## src/rtl/constant_splitter_pkg.sv

```systemverilog
// Shared definitions for the constant splitter and the fetch-side immediate
// extender it feeds.
//   DATA_W   : width of a full constant (fixed by the ISA at 16)
//   CONST_W  : width of the constante field carried by one beat
//   mode_t   : extender mode carried on controle
//   state_t  : splitter sequencing state
package constant_splitter_pkg;

  localparam int DATA_W  = 16;
  localparam int CONST_W = 11;

  typedef enum logic [1:0] {
    MODE_SEXT = 2'b00,  // sign-extend constante[10:0]
    MODE_ZEXT = 2'b01,  // zero-extend constante[10:0]
    MODE_HI   = 2'b10   // constante[7:0] lands in [15:8], low byte zero
  } mode_t;

  typedef enum logic [1:0] {
    IDLE  = 2'b00,
    BEAT1 = 2'b01,
    BEAT2 = 2'b10
  } state_t;

endpackage

```

## src/rtl/constant_splitter_if.sv

```systemverilog
// Stream bundle around the constant splitter.
//   valor / valor_valid / valor_ready           : constants coming in
//   controle / constante / merge / last /
//   beat_valid / beat_ready                     : extender beats going out
// master : the side that supplies constants and consumes beats
// slave  : the splitter itself
interface constant_splitter_if #(
  parameter int DATA_W  = constant_splitter_pkg::DATA_W,
  parameter int CONST_W = constant_splitter_pkg::CONST_W
);

  logic [DATA_W-1:0]  valor;
  logic               valor_valid;
  logic               valor_ready;
  logic [1:0]         controle;
  logic [CONST_W-1:0] constante;
  logic               merge;
  logic               last;
  logic               beat_valid;
  logic               beat_ready;

  modport master (
    output valor, valor_valid, beat_ready,
    input  valor_ready, controle, constante, merge, last, beat_valid
  );

  modport slave (
    input  valor, valor_valid, beat_ready,
    output valor_ready, controle, constante, merge, last, beat_valid
  );

endinterface

```

## src/rtl/constant_plan.sv

```systemverilog
// Combinational classifier: decides how a 16-bit constant is rebuilt by the
// extender, trying the cheapest single-beat form first.
//   valor        in  : constant to encode
//   two_beats    out : constant needs a high beat plus a merged low beat
//   first_mode   out : extender mode of the first (or only) beat
//   first_const  out : constante field of the first (or only) beat
//   second_const out : constante field of the merged low beat
module constant_plan
  import constant_splitter_pkg::*;
#(
  parameter int ALLOW_ZEXT = 1
) (
  input  logic [DATA_W-1:0]  valor,
  output logic               two_beats,
  output mode_t              first_mode,
  output logic [CONST_W-1:0] first_const,
  output logic [CONST_W-1:0] second_const
);

  logic sext_ok;
  logic zext_ok;
  logic low_zero;

  // Bits 15..10 identical means the value is reachable by sign-extending 11 bits.
  assign sext_ok  = (valor[15:10] == {6{valor[15]}});
  assign zext_ok  = (ALLOW_ZEXT != 0) && (valor[15:11] == 5'd0);
  assign low_zero = (valor[7:0] == 8'd0);

  // The low beat is only used in the two-beat form, always zero-extended and
  // ORed over the high beat, so its field never depends on the classification.
  assign second_const = {3'b000, valor[7:0]};

  always_comb begin
    two_beats   = 1'b0;
    first_mode  = MODE_SEXT;
    first_const = valor[10:0];
    if (sext_ok) begin
      first_mode = MODE_SEXT;
    end else if (zext_ok) begin
      first_mode = MODE_ZEXT;
    end else begin
      // Either the high byte alone suffices, or it is followed by a merged low beat.
      first_mode  = MODE_HI;
      first_const = {3'b000, valor[15:8]};
      two_beats   = !low_zero;
    end
  end

endmodule

```

## src/rtl/constant_splitter.sv

```systemverilog
// Splits a full 16-bit constant into the minimal sequence of extender beats
// that rebuilds it (OR-ing merged beats into the previous one).
//   clock    in  : single clock, rising edge
//   reset_n  in  : asynchronous active-low reset
//   bus      slave modport of constant_splitter_if
//              valor/valor_valid/valor_ready : incoming constants
//              controle/constante/merge/last/beat_valid/beat_ready : beats out
//   n_pares  out : saturating count of constants that needed two beats
module constant_splitter #(
  parameter int DATA_W     = constant_splitter_pkg::DATA_W,
  parameter int CONST_W    = constant_splitter_pkg::CONST_W,
  parameter int ALLOW_ZEXT = 1
) (
  input  logic               clock,
  input  logic               reset_n,
  constant_splitter_if.slave bus,
  output logic [15:0]        n_pares
);

  import constant_splitter_pkg::*;

  state_t             state_reg;
  mode_t              controle_reg;
  logic [CONST_W-1:0] constante_reg;
  logic [CONST_W-1:0] second_reg;
  logic               merge_reg;
  logic               last_reg;
  logic               beat_valid_reg;
  logic [15:0]        n_pares_reg;

  logic [DATA_W-1:0]  valor_in;
  logic               two_beats;
  mode_t              first_mode;
  logic [CONST_W-1:0] first_const;
  logic [CONST_W-1:0] second_const;

  logic               final_taken;
  logic               accept;
  logic               advance;
  logic               pair_done;

  assign valor_in = bus.valor;

  constant_plan #(
    .ALLOW_ZEXT (ALLOW_ZEXT)
  ) u_plan (
    .valor        (valor_in),
    .two_beats    (two_beats),
    .first_mode   (first_mode),
    .first_const  (first_const),
    .second_const (second_const)
  );

  // A new constant may only enter when nothing is pending or the final beat
  // leaves this very cycle; this gives one constant per cycle for single-beat
  // encodings and blocks acceptance while a non-final beat is outstanding.
  assign final_taken     = beat_valid_reg && last_reg && bus.beat_ready;
  assign bus.valor_ready = (state_reg == IDLE) || final_taken;
  assign accept          = bus.valor_valid && bus.valor_ready;
  assign advance         = (state_reg == BEAT1) && !last_reg && bus.beat_ready;
  assign pair_done       = (state_reg == BEAT2) && bus.beat_ready;

  always_ff @(posedge clock or negedge reset_n) begin
    if (!reset_n) begin
      state_reg      <= IDLE;
      controle_reg   <= MODE_SEXT;
      constante_reg  <= '0;
      second_reg     <= '0;
      merge_reg      <= 1'b0;
      last_reg       <= 1'b0;
      beat_valid_reg <= 1'b0;
      n_pares_reg    <= 16'd0;
    end else begin
      // accept and advance are exclusive: accept needs IDLE or a final beat.
      if (accept) begin
        state_reg      <= BEAT1;
        controle_reg   <= first_mode;
        constante_reg  <= first_const;
        second_reg     <= second_const;
        merge_reg      <= 1'b0;
        last_reg       <= !two_beats;
        beat_valid_reg <= 1'b1;
      end else if (advance) begin
        state_reg      <= BEAT2;
        controle_reg   <= MODE_ZEXT;
        constante_reg  <= second_reg;
        merge_reg      <= 1'b1;
        last_reg       <= 1'b1;
        beat_valid_reg <= 1'b1;
      end else if (final_taken) begin
        state_reg      <= IDLE;
        controle_reg   <= MODE_SEXT;
        constante_reg  <= '0;
        merge_reg      <= 1'b0;
        last_reg       <= 1'b0;
        beat_valid_reg <= 1'b0;
      end

      if (pair_done && (n_pares_reg != 16'hFFFF)) begin
        n_pares_reg <= n_pares_reg + 16'd1;
      end
    end
  end

  assign bus.controle   = controle_reg;
  assign bus.constante  = constante_reg;
  assign bus.merge      = merge_reg;
  assign bus.last       = last_reg;
  assign bus.beat_valid = beat_valid_reg;
  assign n_pares        = n_pares_reg;

endmodule

```

## src/flat_wrapper.sv

```systemverilog
// flat-port wrapper written by rule: the top's interface ports become plain ports
module constant_splitter_flat import constant_splitter_pkg::*;
#(
  parameter int DATA_W     = constant_splitter_pkg::DATA_W,
  parameter int CONST_W    = constant_splitter_pkg::CONST_W,
  parameter int ALLOW_ZEXT = 1
)
  (clock, reset_n, n_pares, bus_valor, bus_valor_valid, bus_beat_ready, bus_valor_ready, bus_controle, bus_constante, bus_merge, bus_last, bus_beat_valid);
  constant_splitter_if #(.DATA_W(DATA_W), .CONST_W(CONST_W)) bus_i ();
  input  logic clock;
  input  logic reset_n;
  output logic [15:0] n_pares;
  input wire logic [$bits(bus_i.valor)-1:0] bus_valor;
  input wire logic [$bits(bus_i.valor_valid)-1:0] bus_valor_valid;
  input wire logic [$bits(bus_i.beat_ready)-1:0] bus_beat_ready;
  output wire logic [$bits(bus_i.valor_ready)-1:0] bus_valor_ready;
  output wire logic [$bits(bus_i.controle)-1:0] bus_controle;
  output wire logic [$bits(bus_i.constante)-1:0] bus_constante;
  output wire logic [$bits(bus_i.merge)-1:0] bus_merge;
  output wire logic [$bits(bus_i.last)-1:0] bus_last;
  output wire logic [$bits(bus_i.beat_valid)-1:0] bus_beat_valid;
  assign bus_i.valor = bus_valor;
  assign bus_i.valor_valid = bus_valor_valid;
  assign bus_i.beat_ready = bus_beat_ready;
  assign bus_valor_ready = bus_i.valor_ready;
  assign bus_controle = bus_i.controle;
  assign bus_constante = bus_i.constante;
  assign bus_merge = bus_i.merge;
  assign bus_last = bus_i.last;
  assign bus_beat_valid = bus_i.beat_valid;
  constant_splitter #(.DATA_W(DATA_W), .CONST_W(CONST_W), .ALLOW_ZEXT(ALLOW_ZEXT)) u_core (.clock(clock), .reset_n(reset_n), .bus(bus_i), .n_pares(n_pares));
endmodule
```

## config.mk

```make
export PLATFORM = ihp-sg13g2
export DESIGN_NAME = constant_splitter_flat
export DESIGN_NICKNAME = d
export VERILOG_FILES = /design/src/rtl/constant_splitter_pkg.sv /design/src/rtl/constant_splitter_if.sv /design/src/rtl/constant_plan.sv /design/src/rtl/constant_splitter.sv /design/src/flat_wrapper.sv
export SDC_FILE = /design/constraint.sdc
export NUM_CORES = 1
export LEC_CHECK = 0
export BUFFER_PORTS_ARGS = -buffer_cell sg13g2_buf_4
export CAP_MARGIN = 20
export CORE_MARGIN = 20
export CORE_UTILIZATION = 45
export CTS_BUF_LIST = sg13g2_buf_2 sg13g2_buf_4 sg13g2_buf_8
export CTS_CLUSTER_DIAMETER = 80
export CTS_CLUSTER_SIZE = 4
export DETAILED_ROUTE_END_ITERATION = 7
export PLACE_DENSITY = 0.79
export SLEW_MARGIN = 0
export SYNTH_ARGS = -nofsm -noshare
export SYNTH_HDL_FRONTEND = slang
export SYNTH_SLANG_ARGS = --single-unit
export TNS_END_PERCENT = 50
```

## constraint.sdc

```tcl
create_clock -name clock -period 1 [get_ports clock]
set_input_delay 0.1 -clock clock [delete_from_list [all_inputs] [get_ports clock]]
set_output_delay 0.1 -clock clock [all_outputs]
set_load 0.005 [all_outputs]
```

== Yosys cells after proc, flatten, opt, wreduce, memory -nomap -nowiden ==
Index checks and enable logic that the tools add are counted.
Operators by class
  add/sub/neg operators: 1
  equal/unequal tests: 4
  multiplexer cells: 19
  reduce and logical (&&, ||, !) cells: 15
Operator list (count)
  $mux W11: 5
  $add A16 B1 Y16 const B: 1
  $ne A16 B16 Y1 const B: 1
  $mux W2: 7
  $logic_not A8 Y1: 1
  $logic_and A1 B1 Y1: 7
  $mux W1: 7
  $eq A5 B5 Y1: 1
  $logic_not A5 Y1: 1
  $logic_not A1 Y1: 3
  $reduce_bool A3 Y1: 1
  $eq A2 B1 Y1 const B: 1
  $eq A2 B2 Y1 const B: 1
  $logic_not A2 Y1: 1
  $logic_or A1 B1 Y1: 1
Storage, ports and cells
  flip-flop bits (word level): 42
  input port bits: 20
  output and inout bits: 33
  logic and storage cells: 47

== Depth between registers and ports, before layout ==
Gate-level depths: netlist of run 1.
  depth after elaboration: 6
  gate-level depth with buffers: 6
  depth with buffers taken out: 4

== Cells and area by module ==
Synthesis of run 1 repeated with hierarchy kept, for this count alone.
Second synthesis, totals
  cell total of the unflattened synthesis: 238
  area, all modules: 4151.3 µm²
Modules (own cells, without submodules)
  constant_splitter: times used 1, cells each 188, area each 3694.1 µm², sequential area each 2155.5 µm²
  constant_plan: times used 1, cells each 50, area each 457.2 µm², sequential area each 0.0 µm²

== Worst setup path after synthesis of run 1 ==
OpenSTA, ideal clock, no wires.
  path kind: reg-to-reg
  start: reg u_core.n_pares_reg[4] (netlist: u_core.n_pares[4])
  end: reg u_core.n_pares_reg[13] (netlist: u_core.n_pares[13])
  setup time: 0.122 ns
  data arrival time: 0.937 ns
  setup slack: -0.059 ns
  stages on the path, launching flop included: 5
  buffers on the path: 0
  clock period less this slack: 1.059 ns
  path through: dfrbpq_1 -> nand3_1 -> or3_2 -> nor3_2 -> mux2_1
Between the ends
  word-level cells in the longest chain between the ends: 2
Ends and longest elaborated chain
  start: declaration: RTL line constant_splitter.sv:29  | logic [15:0] n_pares_reg;
  start signal: assignment: RTL line constant_splitter.sv:100  | n_pares_reg <= n_pares_reg + 16'd1;
  parallel branches: the longest is 2 deep, another holds $add A16 B1 Y16
Several ways; the timed one is not identified.
A chain may end at the register's enable or synchronous reset.

== Worst setup path in the final report of run 1 ==
  start: reg u_core.n_pares_reg[10] (netlist: u_core.n_pares[10])
  end: reg u_core.n_pares_reg[9] (netlist: u_core.n_pares[9])
Between the ends
  word-level cells in the longest chain between the ends: 2
Ends and longest elaborated chain
  $ne A16 B16 Y1: RTL line constant_splitter.sv:99  | if (pair_done && (n_pares_reg != 16'hFFFF)) begin
  $logic_and A1 B1 Y1: RTL line constant_splitter.sv:99
No other way between the ends.

==> impl_results.md, run 1 <==
- Pin count of the biggest net entering global routing: 9
- Chip height: 130 µm
- GP Congestion: 0.536
- Yosys top cell area share: 0.550
- Fmax: 917 MHz
- Final Hold Fails: 0
- Layout cell share with drive strength beyond 1: 0.323
- Seq pwr share: 0.562
- WL/cell: 24.5 µm
- Critical path launch point type: flip-flop
- ANT nets after route: 0
- Metal4 routed WL: 94 µm
- Die width: 130 µm
- Reg2reg end: u_core.n_pares[9]$_DFFE_PN0P_
- Leakage: 198 nW
- CP endpoint kind: flip-flop
- CTS Hold Bufs: 0
- Total Wirelength: 8040 µm
- Total GRT Usage: 0.0639
- Clock buffer depth: 2
- Non-filler cells, final: 328
- Worst Path Arrival: 1.20 ns
- Worst Path Class, Setup: flip-flop to flip-flop
- Post-route Metal2 wirelength: 4390 µm
- Syn_nets: 221
- Reg2Reg Launch Point: u_core.n_pares[10]$_DFFE_PN0P_
- Port bufs: 52
- R2R depth: 6
- Via count: 1884
- Max reg flops: 16
- Initial DRC count: 68
- Routed length on Metal3: 3550 µm
- Outcome: complete, but fails checks
- DRC Markers: 0
- Pins over their fanout limit: 0
- CTS root buf: buf_4
- Min Tclk post-route: 1.09 ns
- TNS Setup: -0.426 ns
- Worst Path Max Fanout: 3
- Net count reported at finish: 343
- Clock Power Share: 0.131
- Worst Skew: 0.00721 ns
- DRT Pass-1 Iters: 4
- Cell-internal power: 4.28 mW
- CP required: 1.11 ns
- Die ar.: 16900 µm²
- Failing checks: setup timing
- Max_cap viols: 0
- Register area share after synthesis: 0.550
- TAP cells: 0
- RSZ-0062 raised after global routing: true
- Final Slew Violations: 0
- Design Power: 5.59 mW
- Top cells by area, synth: dfrbpq_1, mux2_1, o21ai_1, nand2_1, inv_1
- TritonCTS buffer count: 9
- Hold Path Stages: 3
- Number of synthesized register bits: 41
- Switching share of power: 0.235
- Diode count: 0
- Worst Hold Class: primary input to flip-flop
- Setup Viol. Count Final: 11
- First-pass GRT wire length: 12200 µm
- TritonCTS clock tree: done
- Clk sink count: 41
- Area delta synth->final: 42.1%
- Period utilization: 1.09
- Cell row count: 23
- Grt ovf: 0
- Final setup margin: -0.0904 ns
- Initial antenna violation count: 0
- Hold Slack: 0.0618 ns
- Vias/cell: 5.74
- Slew HR: 0.905
- Initial cell density of the core: 0.468
- H-Tree Level Count: 3
- Worst-path clk slew: 0.05 ns
- Syn_area_per_cell: 18.2 µm²
- IO Pins: 53
- Min-delay src: bus_valor[9]
- Syn. warnings: 1
- Combinational fraction of design power: 0.307
- Power per cell area: 1080 nW/µm²
- Peak supply drop: 12000 µV
- Post-synth cell types: 30
- Placed insts: 300
- Post-synth top area cell: dfrbpq_1
- Core Area: 7800 µm²
- Vias in the first global route: 1979
- Hold endpoint: u_core.bus.constante[9]$_DFFE_PN0P_
- Fin util: 0.665
- Fillers: 394
- Synth Instances: 201
- Clk Latency, worst-skew pair: 0.23 ns
- Switching pwr: 1.31 mW
- Worst Max-Slew Pin Slew: 0.238 ns
- DP HPWL: 6170 µm
- R2r setup slk: -0.09 ns
- Post-Syn Area: 3650 µm²
==> power by group through the flow <==
stage | Sequential, mW | Clock [mW] | Combinational, mW
5_1_grt | 3.18 | 0.800 | 1.87
2_1_floorplan | 3.17 | 0 | 0.643
3_5_place_dp | 3.17 | 0 | 1.64
6_report | 3.14 | 0.734 | 1.72
4_1_cts | 3.15 | 0.751 | 1.67
3_3_place_gp | 3.16 | 0 | 1.61
==> routing by layer <==
layer   GRT usage  part of all wire
Metal2      0.158              0.55
Metal3      0.104              0.44
Metal4          0             0.012
Metal5          0                 0
==> final cells by class <==
| type | count | area, µm² | area share |
|---|---|---|---|
| clock inverter | 7 | 38.1 | 0.00734 |
| clock buffer | 9 | 131 | 0.0252 |
| inverter | 18 | 98.0 | 0.0189 |
| sequential | 41 | 2020 | 0.389 |
| multi-input combinational | 135 | 1550 | 0.300 |
| timing repair buffer | 118 | 1350 | 0.260 |
==> cells in the mapped netlist <==
library cell,count
buf_2,4
nor4_2,2
and4_1,1
xor2_1,4
a21o_1,4
nand3b_1,6
inv_1,18
or4_2,1
nor4_1,5
nand3_1,10
or2_1,1
nand2b_1,4
and3_1,3
a221oi_1,6
a21oi_2,1
nor2b_1,3
nor3_2,2
a22oi_1,9
and2_1,7
nor2_1,7
buf_1,3
nor3_1,3
o21ai_1,14
xnor2_1,4
dfrbpq_1,41
nand2_1,15
a21oi_1,7
or3_2,1
mux2_1,9
nand4_1,6
==> what timing repair did <==
| action | CTS | global route |
|---|---|---|
| pin swaps | 12 | 21 |
| cloned | 0 | 0 |
| setup buffers | 6 | 7 |
| gates resized for setup | 9 | 15 |
| setup endpoints to repair | 17 | 26 |
==> logic make-up after synthesis <==
kind of cell	Yosys count	synth area share
and+or+nand+nor	77	0.211
AOI/OAI and AO/OA	41	0.121
DFF	41	0.550
buffers and inverters	25	0.0427
muxes	9	0.0447
xor gates and xnor gates	8	0.0318
==> placed cells by master (no fill, tap or decap), types with 9 or more instances in the layout <==
master    netlist  layout
a22oi_1         9       9
buf_1           3      45
buf_2           4      15
buf_4           0      62
dfrbpq_1       41      35
inv_1          18      25
mux2_1          9       9
nand2_1        15      13
nand3_1        10      10
o21ai_1        14      14
==> through the flow <==
step / worst slack [ns] / cell area (µm²)
floorplan: -0.0201 / 3660
global placement: -0.0138 / 4820
detailed placement: -0.0533 / 4820
CTS: -0.0164 / 5060
global route: -0.153 / 5190
finish: -0.0904 / 5190
==> how the worst max path moves through the flow <==
stage	startpoint	to	slack, ns	depth (start not counted)
2_1_floorplan	u_core.n_pares[8]$_DFFE_PN0P_	u_core.n_pares[4]$_DFFE_PN0P_	-0.02	5
3_3_place_gp	u_core.n_pares[10]$_DFFE_PN0P_	u_core.n_pares[9]$_DFFE_PN0P_	-0.01	5
3_5_place_dp	u_core.n_pares[10]$_DFFE_PN0P_	u_core.n_pares[9]$_DFFE_PN0P_	-0.05	5
4_1_cts	u_core.n_pares[3]$_DFFE_PN0P_	u_core.n_pares[12]$_DFFE_PN0P_	-0.02	4
5_1_grt	u_core.n_pares[9]$_DFFE_PN0P_	u_core.n_pares[9]$_DFFE_PN0P_	-0.15	6
6_report	u_core.n_pares[10]$_DFFE_PN0P_	u_core.n_pares[9]$_DFFE_PN0P_	-0.09	6
==> worst max-delay path, stage by stage, from the launching register on <==
cell      delay [ns]
dfrbpq_1        0.18
nand4_1         0.18
buf_2           0.14
nor4_2          0.18
buf_2           0.14
nor4_2          0.05
xor2_1          0.09
Power figures use the tool's default switching activity.
==> run 2, diff against run 1 <==
--- a/config.mk
+++ b/config.mk
@@ -14,7 +14,7 @@
 export CTS_CLUSTER_SIZE = 4
 export DETAILED_ROUTE_END_ITERATION = 7
 export PLACE_DENSITY = 0.79
-export SLEW_MARGIN = 0
+export RECOVER_POWER = 25
 export SYNTH_ARGS = -nofsm -noshare
 export SYNTH_HDL_FRONTEND = slang
 export SYNTH_SLANG_ARGS = --single-unit
==> impl_results.md, run 2 (synthesis gave the netlist of run 1 again) <==
- Outcome: complete, but fails checks (unchanged)
- Failing checks: setup timing (unchanged)
- Chip height: 130 µm (unchanged)
- Slew HR: 0.905 (unchanged)
- Pins over their fanout limit: 0 (unchanged)
- Die width: 130 µm (unchanged)
- Power per cell area: 1080 nW/µm² (about the same)
- TritonCTS clock tree: done (unchanged)
- Die ar.: 16900 µm² (unchanged)
- Layout cell share with drive strength beyond 1: 0.320 (was 0.323)
- Net count reported at finish: 343 (unchanged)
- Peak supply drop: 12000 µV (about the same)
- DRC Markers: 0 (unchanged)
- Clk Latency, worst-skew pair: 0.23 ns (about the same)
- Switching share of power: 0.235 (about the same)
- Max reg flops: 16 (unchanged)
- Most common cell after layout, fill and taps aside: buf_4 (unchanged)
- Sequential cell area: 2020 µm² (unchanged)
- CP endpoint kind: flip-flop (unchanged)
- Most frequent cells in the layout: buf_4, buf_1, dfrbpq_1 (unchanged)
- Total Wirelength: 8040 µm (unchanged)
- Worst Hold Class: primary input to flip-flop (unchanged)
- Worst Max-Slew Pin Slew: 0.238 ns (unchanged)
- Worst Path Arrival: 1.20 ns (about the same)
- Worst Path Class, Setup: flip-flop to flip-flop (unchanged)
- Area delta synth->final: 41.9% (was 42.1%)
- TritonCTS buffer count: 9 (unchanged)
- Final Hold Fails: 0 (unchanged)
- WL/cell: 24.5 µm (unchanged)
- H-Tree Level Count: 3 (unchanged)
- Peak per-stage delay on the critical path: 0.18 ns (about the same)
- IO Pins: 53 (unchanged)
- Via count: 1883 (was 1884)
- RSZ-0062 raised after global routing: true (unchanged)
- GP Congestion: 0.536 (unchanged)
- Max_cap viols: 0 (unchanged)
- Initial cell density of the core: 0.468 (unchanged)
- Worst Path Max Fanout: 3 (unchanged)
- Fmax: 917 MHz (unchanged)
- Worst-path clk slew: 0.05 ns (about the same)
- Vias/cell: 5.74 (about the same)
- Cell-internal power: 4.28 mW (about the same)
- Vias in the first global route: 1979 (unchanged)
- Initial DRC count: 68 (unchanged)
- Crit-path cells: nand4_1 -> buf_2 -> nor4_2 -> buf_2 -> nor4_2 -> xor2_1 (unchanged)
- Seq pwr share: 0.562 (about the same)
- DRT Pass-1 Iters: 4 (unchanged)
- Grt ovf: 0 (unchanged)
- Clk sink count: 41 (unchanged)
- Pin count of the biggest net entering global routing: 9 (unchanged)
- Switching pwr: 1.31 mW (about the same)
- Placement Setup Slack: -0.0533 ns (unchanged)
- Leakage: 198 nW (about the same)
- Final Slew Violations: 0 (unchanged)
- Multi-input combinational cell area: 1550 µm² (unchanged)
- Period utilization: 1.09 (unchanged)
- Initial antenna violation count: 0 (unchanged)
- Final setup margin: -0.0904 ns (unchanged)
- Critical path launch point type: flip-flop (unchanged)
- Placed insts: 300 (unchanged)
- Setup Viol. Count Final: 11 (unchanged)
- Slowest CP cell: dfrbpq_1 (unchanged)
- ANT nets after route: 0 (unchanged)
- Min Tclk post-route: 1.09 ns (unchanged)
- Clock buffer depth: 2 (unchanged)
- Port bufs: 52 (unchanged)
- Core Area: 7800 µm² (unchanged)
- First-pass GRT wire length: 12200 µm (unchanged)
- CP required: 1.11 ns (about the same)
- CTS Hold Bufs: 0 (unchanged)
- Diode count: 0 (unchanged)
- Total GRT Usage: 0.0639 (unchanged)
- TAP cells: 0 (unchanged)
- Clock Power Share: 0.131 (about the same)
- Non-filler cells, final: 328 (unchanged)
- Fin util: 0.664 (was 0.665)
- DP HPWL: 6170 µm (unchanged)
- Cell row count: 23 (unchanged)
- Combinational fraction of design power: 0.307 (about the same)
- CTS root buf: buf_4 (unchanged)
- Worst Skew: 0.00721 ns (unchanged)
- Fillers: 395 (was 394)
run 2: power groups by stage:
stage               combinational (mW)  clock (mW)  sequential, mW
finish                            1.71       0.734            3.14
global route                      1.87       0.800            3.18
CTS                               1.67       0.751            3.15
detailed placement                1.64           0            3.17
global placement                  1.61           0            3.16
floorplan                        0.643           0            3.17
run 2: through the flow:
stage               hold WS (ns)  TNS [ns]  area (µm²)  power (mW)
finish                    0.0618    -0.426        5180        5.59
global route              0.0457     -1.73        5180        5.85
CTS                       0.0506   -0.0510        5060        5.57
detailed placement         0.278    -0.287        4820        4.81
global placement           0.272   -0.0461        4820        4.77
floorplan                  0.197   -0.0364        3660        3.82
run 2: metal layers:
layer / wire length [µm] / GRT usage / vias to the layer above
Metal5: 0 / 0 / -
Metal2: 4390 / 0.158 / 867
Metal3: 3550 / 0.104 / 17
Metal1: - / - / 999
Metal4: 94 / 0 / 0
run 2: area by class of cell:
| type | count | area share |
|---|---|---|
| clock buffers | 9 | 0.0252 |
| repair buffers | 118 | 0.259 |
| multi-input cells | 135 | 0.300 |
| clock inverters | 7 | 0.00735 |
| flip-flops and latches | 41 | 0.390 |
| inverters | 18 | 0.0189 |
run 2: what timing repair did:
| action | CTS | global route |
|---|---|---|
| setup buffers | 6 | 7 |
| gates resized for setup | 9 | 15 |
| pin swaps | 12 | 21 |
| setup endpoints to repair | 17 | 26 |
run 2: path summary, 6_finish.rpt:
check                                            startpoint                                   to  slack [ns]  cells after the start
setup / recovery             u_core.n_pares[10]$_DFFE_PN0P_        u_core.n_pares[9]$_DFFE_PN0P_       -0.09                      6
hold / removal                                 bus_valor[9]  u_core.bus.constante[9]$_DFFE_PN0P_        0.06                      3
setup reg to reg             u_core.n_pares[10]$_DFFE_PN0P_        u_core.n_pares[9]$_DFFE_PN0P_       -0.09                      6
hold reg to reg            u_core.second_reg[1]$_DFFE_PN0P_     u_core.second_reg[1]$_DFFE_PN0P_        0.29                      2
max in group asynchronous                           reset_n        u_core.n_pares[3]$_DFFE_PN0P_        0.49                      2
min in group asynchronous                           reset_n       u_core.n_pares[15]$_DFFE_PN0P_        0.22                      1
run 2: critical path, delay by kind of cell, from the launching register on:
kind          cells  cell delay (ns)
xor+xnor          1             0.09
simple gates      3             0.41
flops             1             0.18
buf+inv           2             0.28
==> run 3, diff against run 2 <==
--- a/config.mk
+++ b/config.mk
@@ -13,9 +13,10 @@
 export CTS_CLUSTER_DIAMETER = 80
 export CTS_CLUSTER_SIZE = 4
 export DETAILED_ROUTE_END_ITERATION = 7
-export PLACE_DENSITY = 0.79
+export PLACE_DENSITY = 0.77
 export RECOVER_POWER = 25
 export SYNTH_ARGS = -nofsm -noshare
 export SYNTH_HDL_FRONTEND = slang
+export SYNTH_HIERARCHICAL = 1
 export SYNTH_SLANG_ARGS = --single-unit
 export TNS_END_PERCENT = 50
==> impl_results.md, run 3 <==
- Outcome: finished clean (was complete, but fails checks)
- Register area share after synthesis: 0.519 (was 0.550)
- Grt ovf: 0 (unchanged)
- Number of synthesized register bits: 44 (was 41)
- Initial antenna violation count: 0 (unchanged)
- Reg2reg end: u_core/n_pares[14]$_DFFE_PN0P_ (was u_core.n_pares[9]$_DFFE_PN0P_)
- Most common cell after layout, fill and taps aside: buf_4 (unchanged)
- Top cells by area, synth: dfrbpq_1, mux2_1, o21ai_1, nand3_1, inv_1 (was dfrbpq_1, mux2_1, o21ai_1, nand2_1, inv_1)
- Core Area: 8670 µm² (was 7800 µm²)
- Die ar.: 18500 µm² (was 16900 µm²)
- Die width: 136 µm (was 130 µm)
- Synth Instances: 238 (was 201)
- Pin count of the biggest net entering global routing: 9 (unchanged)
- Post-synth top area cell: dfrbpq_1 (unchanged)
- Total Wirelength: 7830 µm (was 8040 µm)
- Initial cell density of the core: 0.479 (was 0.468)
- Fillers: 440 (was 395)
- Total GRT Usage: 0.0611 (was 0.0639)
- Via count: 1940 (was 1883)
- DP HPWL: 6160 µm (was 6170 µm)
- DRC Markers: 0 (unchanged)
- Peak supply drop: 9980 µV (was 12000 µV)
- TritonCTS buffer count: 9 (unchanged)
- Hold Slack: 0.0614 ns (was 0.0618 ns)
- ANT nets after route: 0 (unchanged)
- Worst Max-Slew Pin Slew: 0.222 ns (was 0.238 ns)
- TAP cells: 0 (unchanged)
- Cell-internal power: 3.17 mW (was 4.28 mW)
- H-Tree Level Count: 3 (unchanged)
- Worst Path Arrival: 1.11 ns (was 1.20 ns)
- Min Tclk post-route: 0.990 ns (was 1.09 ns)
- Synth Flop Type: dfrbpq_1 (unchanged)
- Syn_area_per_cell: 17.4 µm² (was 18.2 µm²)
- Critical path launch point type: flip-flop (unchanged)
- CP endpoint kind: flip-flop (unchanged)
- Period utilization: 0.990 (was 1.09)
- Initial DRC count: 71 (was 68)
- Synth cell count leaders: dfrbpq_1, mux2_1, o21ai_1 (was dfrbpq_1, inv_1, nand2_1)
- WL/cell: 22.2 µm (was 24.5 µm)
- Seq pwr share: 0.668 (was 0.562)
- Layout cell share with drive strength beyond 1: 0.266 (was 0.320)
- R2r setup slk: 0.01 ns (was -0.09 ns)
- Syn. warnings: 5 (was 1)
- Final Hold Fails: 0 (unchanged)
- CP required: 1.12 ns (was 1.11 ns)
- TNS Setup: 0 ns (was -0.426 ns)
- Clk Latency, worst-skew pair: 0.23 ns (about the same)
- Max_cap viols: 0 (unchanged)
- RSZ-0062 raised after global routing: true (unchanged)
- Pins over their fanout limit: 0 (unchanged)
- Area delta synth->final: 34.1% (was 41.9%)
- Final Slew Violations: 0 (unchanged)
- Switching pwr: 0.677 mW (was 1.31 mW)
- Vias/cell: 5.50 (was 5.74)
- Combinational fraction of design power: 0.142 (was 0.307)
- Most frequent cells in the layout: buf_4, buf_1, dfrbpq_1 (unchanged)
- Power per cell area: 691 nW/µm² (was 1080 nW/µm²)
- Clock buffer depth: 2 (unchanged)
- Net count reported at finish: 371 (was 343)
- First-pass GRT wire length: 12400 µm (was 12200 µm)
- Switching share of power: 0.176 (was 0.235)
- TritonCTS clock tree: done (unchanged)
- Min-delay src: bus_valor[6] (was bus_valor[9])
- CTS root buf: buf_4 (unchanged)
- Hold Path Stages: 2 (was 3)
- DRT Pass-1 Iters: 4 (unchanged)
- Leakage: 232 nW (was 198 nW)
- Clock Power Share: 0.191 (was 0.131)
- Slew HR: 0.911 (was 0.905)
- Clk sink count: 44 (was 41)
- Diode count: 0 (unchanged)
- Most numerous cell in the Yosys netlist: dfrbpq_1 (unchanged)
- Setup Viol. Count Final: 0 (was 11)
- Post-synth cell types: 31 (was 30)
- Hold endpoint: u_core/second_reg[6]$_DFFE_PN0P_ (was u_core.bus.constante[9]$_DFFE_PN0P_)
- Max reg flops: 16 (unchanged)
- Post-Syn Area: 4150 µm² (was 3650 µm²)
- Worst Skew: 0.00533 ns (was 0.00721 ns)
- Port bufs: 52 (unchanged)
- IO Pins: 53 (unchanged)
- GP Congestion: 0.535 (was 0.536)
- Worst Hold Class: primary input to flip-flop (unchanged)
- Chip height: 136 µm (was 130 µm)
- Cell row count: 24 (was 23)
- Vias in the first global route: 1989 (was 1979)
- Worst Path Class, Setup: flip-flop to flip-flop (unchanged)
- Worst-path clk slew: 0.05 ns (about the same)
- CTS Hold Bufs: 0 (unchanged)
- R2R depth: 4 (was 6)
- Yosys top cell area share: 0.519 (was 0.550)
- Fmax: 1010 MHz (was 917 MHz)
- Worst Path Max Fanout: 6 (was 3)
- Reg2Reg Launch Point: u_core/n_pares[4]$_DFFE_PN0P_ (was u_core.n_pares[10]$_DFFE_PN0P_)
==> run 3: cell count changes after synthesis, moves of 6 or more <==
cell	delta
mux2_1	+21
o21ai_1	+14
buf_1	+12
nand3_1	+8
a22oi_1	-7
inv_1	+7
a221oi_1	-6
==> run 3: cell type report <==
cell class                 instances  area [µm²]  share of cell area
clock inverter                     4        21.8             0.00391
timing repair buffer             120        1380               0.249
clock buffer                       9         131              0.0235
inverter                          25         136              0.0244
sequential                        44        2160               0.389
tie                                3        21.8             0.00391
multi-input combinational        148        1710               0.307
==> run 3: cells by family after synthesis <==
logic type | synth area share
xor+xnor | 0.0140
simple gates | 0.158
compound gates | 0.105
buf+inv | 0.0712
other cells | 0.00175
flops | 0.519
mux | 0.131
==> run 3: power groups by stage <==
| stage | clock [mW] | sequential (mW) | combinational [mW] |
|---|---|---|---|
| final | 0.734 | 2.57 | 0.545 |
| after global placement | 0 | 2.60 | 0.543 |
| after global routing | 0.818 | 2.57 | 0.604 |
| after floorplan | 0 | 2.64 | 0.156 |
| after CTS | 0.747 | 2.57 | 0.561 |
| after detailed placement | 0 | 2.60 | 0.552 |
==> run 3: critical path: stages (launching register included) <==
cell and delay [ns]:
dfrbpq_1 0.18, and4_1 0.18, and2_2 0.15, nand4_1 0.19
mux2_1 0.17
==> run 3: worst max path at each step <==
stage | startpoint | endpoint | depth (start not counted)
2_1_floorplan | u_core/n_pares[0]$_DFFE_PN0P_ | u_core/n_pares[14]$_DFFE_PN0P_ | 4
4_1_cts | u_core/state_reg[0]$_DFFE_PN0P_ | u_core/bus.constante[0]$_DFFE_PN0P_ | 5
6_report | u_core/n_pares[4]$_DFFE_PN0P_ | u_core/n_pares[14]$_DFFE_PN0P_ | 4
3_3_place_gp | bus_valor[15] | u_core/bus.constante[8]$_DFFE_PN0P_ | 9
5_1_grt | u_core/n_pares[12]$_DFFE_PN0P_ | u_core/n_pares[7]$_DFFE_PN0P_ | 6
3_5_place_dp | bus_valor[15] | u_core/bus.constante[0]$_DFFE_PN0P_ | 8
==> run 3: what timing repair did <==
action	4_1_cts	5_1_grt
endpoints found under the hold margin	0	0
setup endpoints to repair	2	26
setup buffers	1	12
pin swaps	2	8
gates resized for setup	2	9
==> run 3: per-stage QoR <==
step | utilization | std cells | total power, mW | setup slack, ns | instance area (µm²)
after CTS | 0.633 | 341 | 3.88 | 0.00340 | 5490
after detailed placement | 0.614 | 327 | 3.15 | -0.0442 | 5320
after global routing | 0.643 | 353 | 4.00 | -0.0435 | 5570
final | 0.643 | 353 | 3.85 | 0.0102 | 5570
after floorplan | - | 240 | 2.79 | -0.0278 | 4180
after global placement | 0.614 | 327 | 3.14 | -0.0157 | 5320
==> run 3: routing by layer <==
metal / part of all wire / wire, µm / global-route usage
Metal5: 0 / 0 / 0
Metal3: 0.46 / 3600 / 0.102
Metal4: 0.014 / 110 / 0
Metal2: 0.53 / 4130 / 0.148
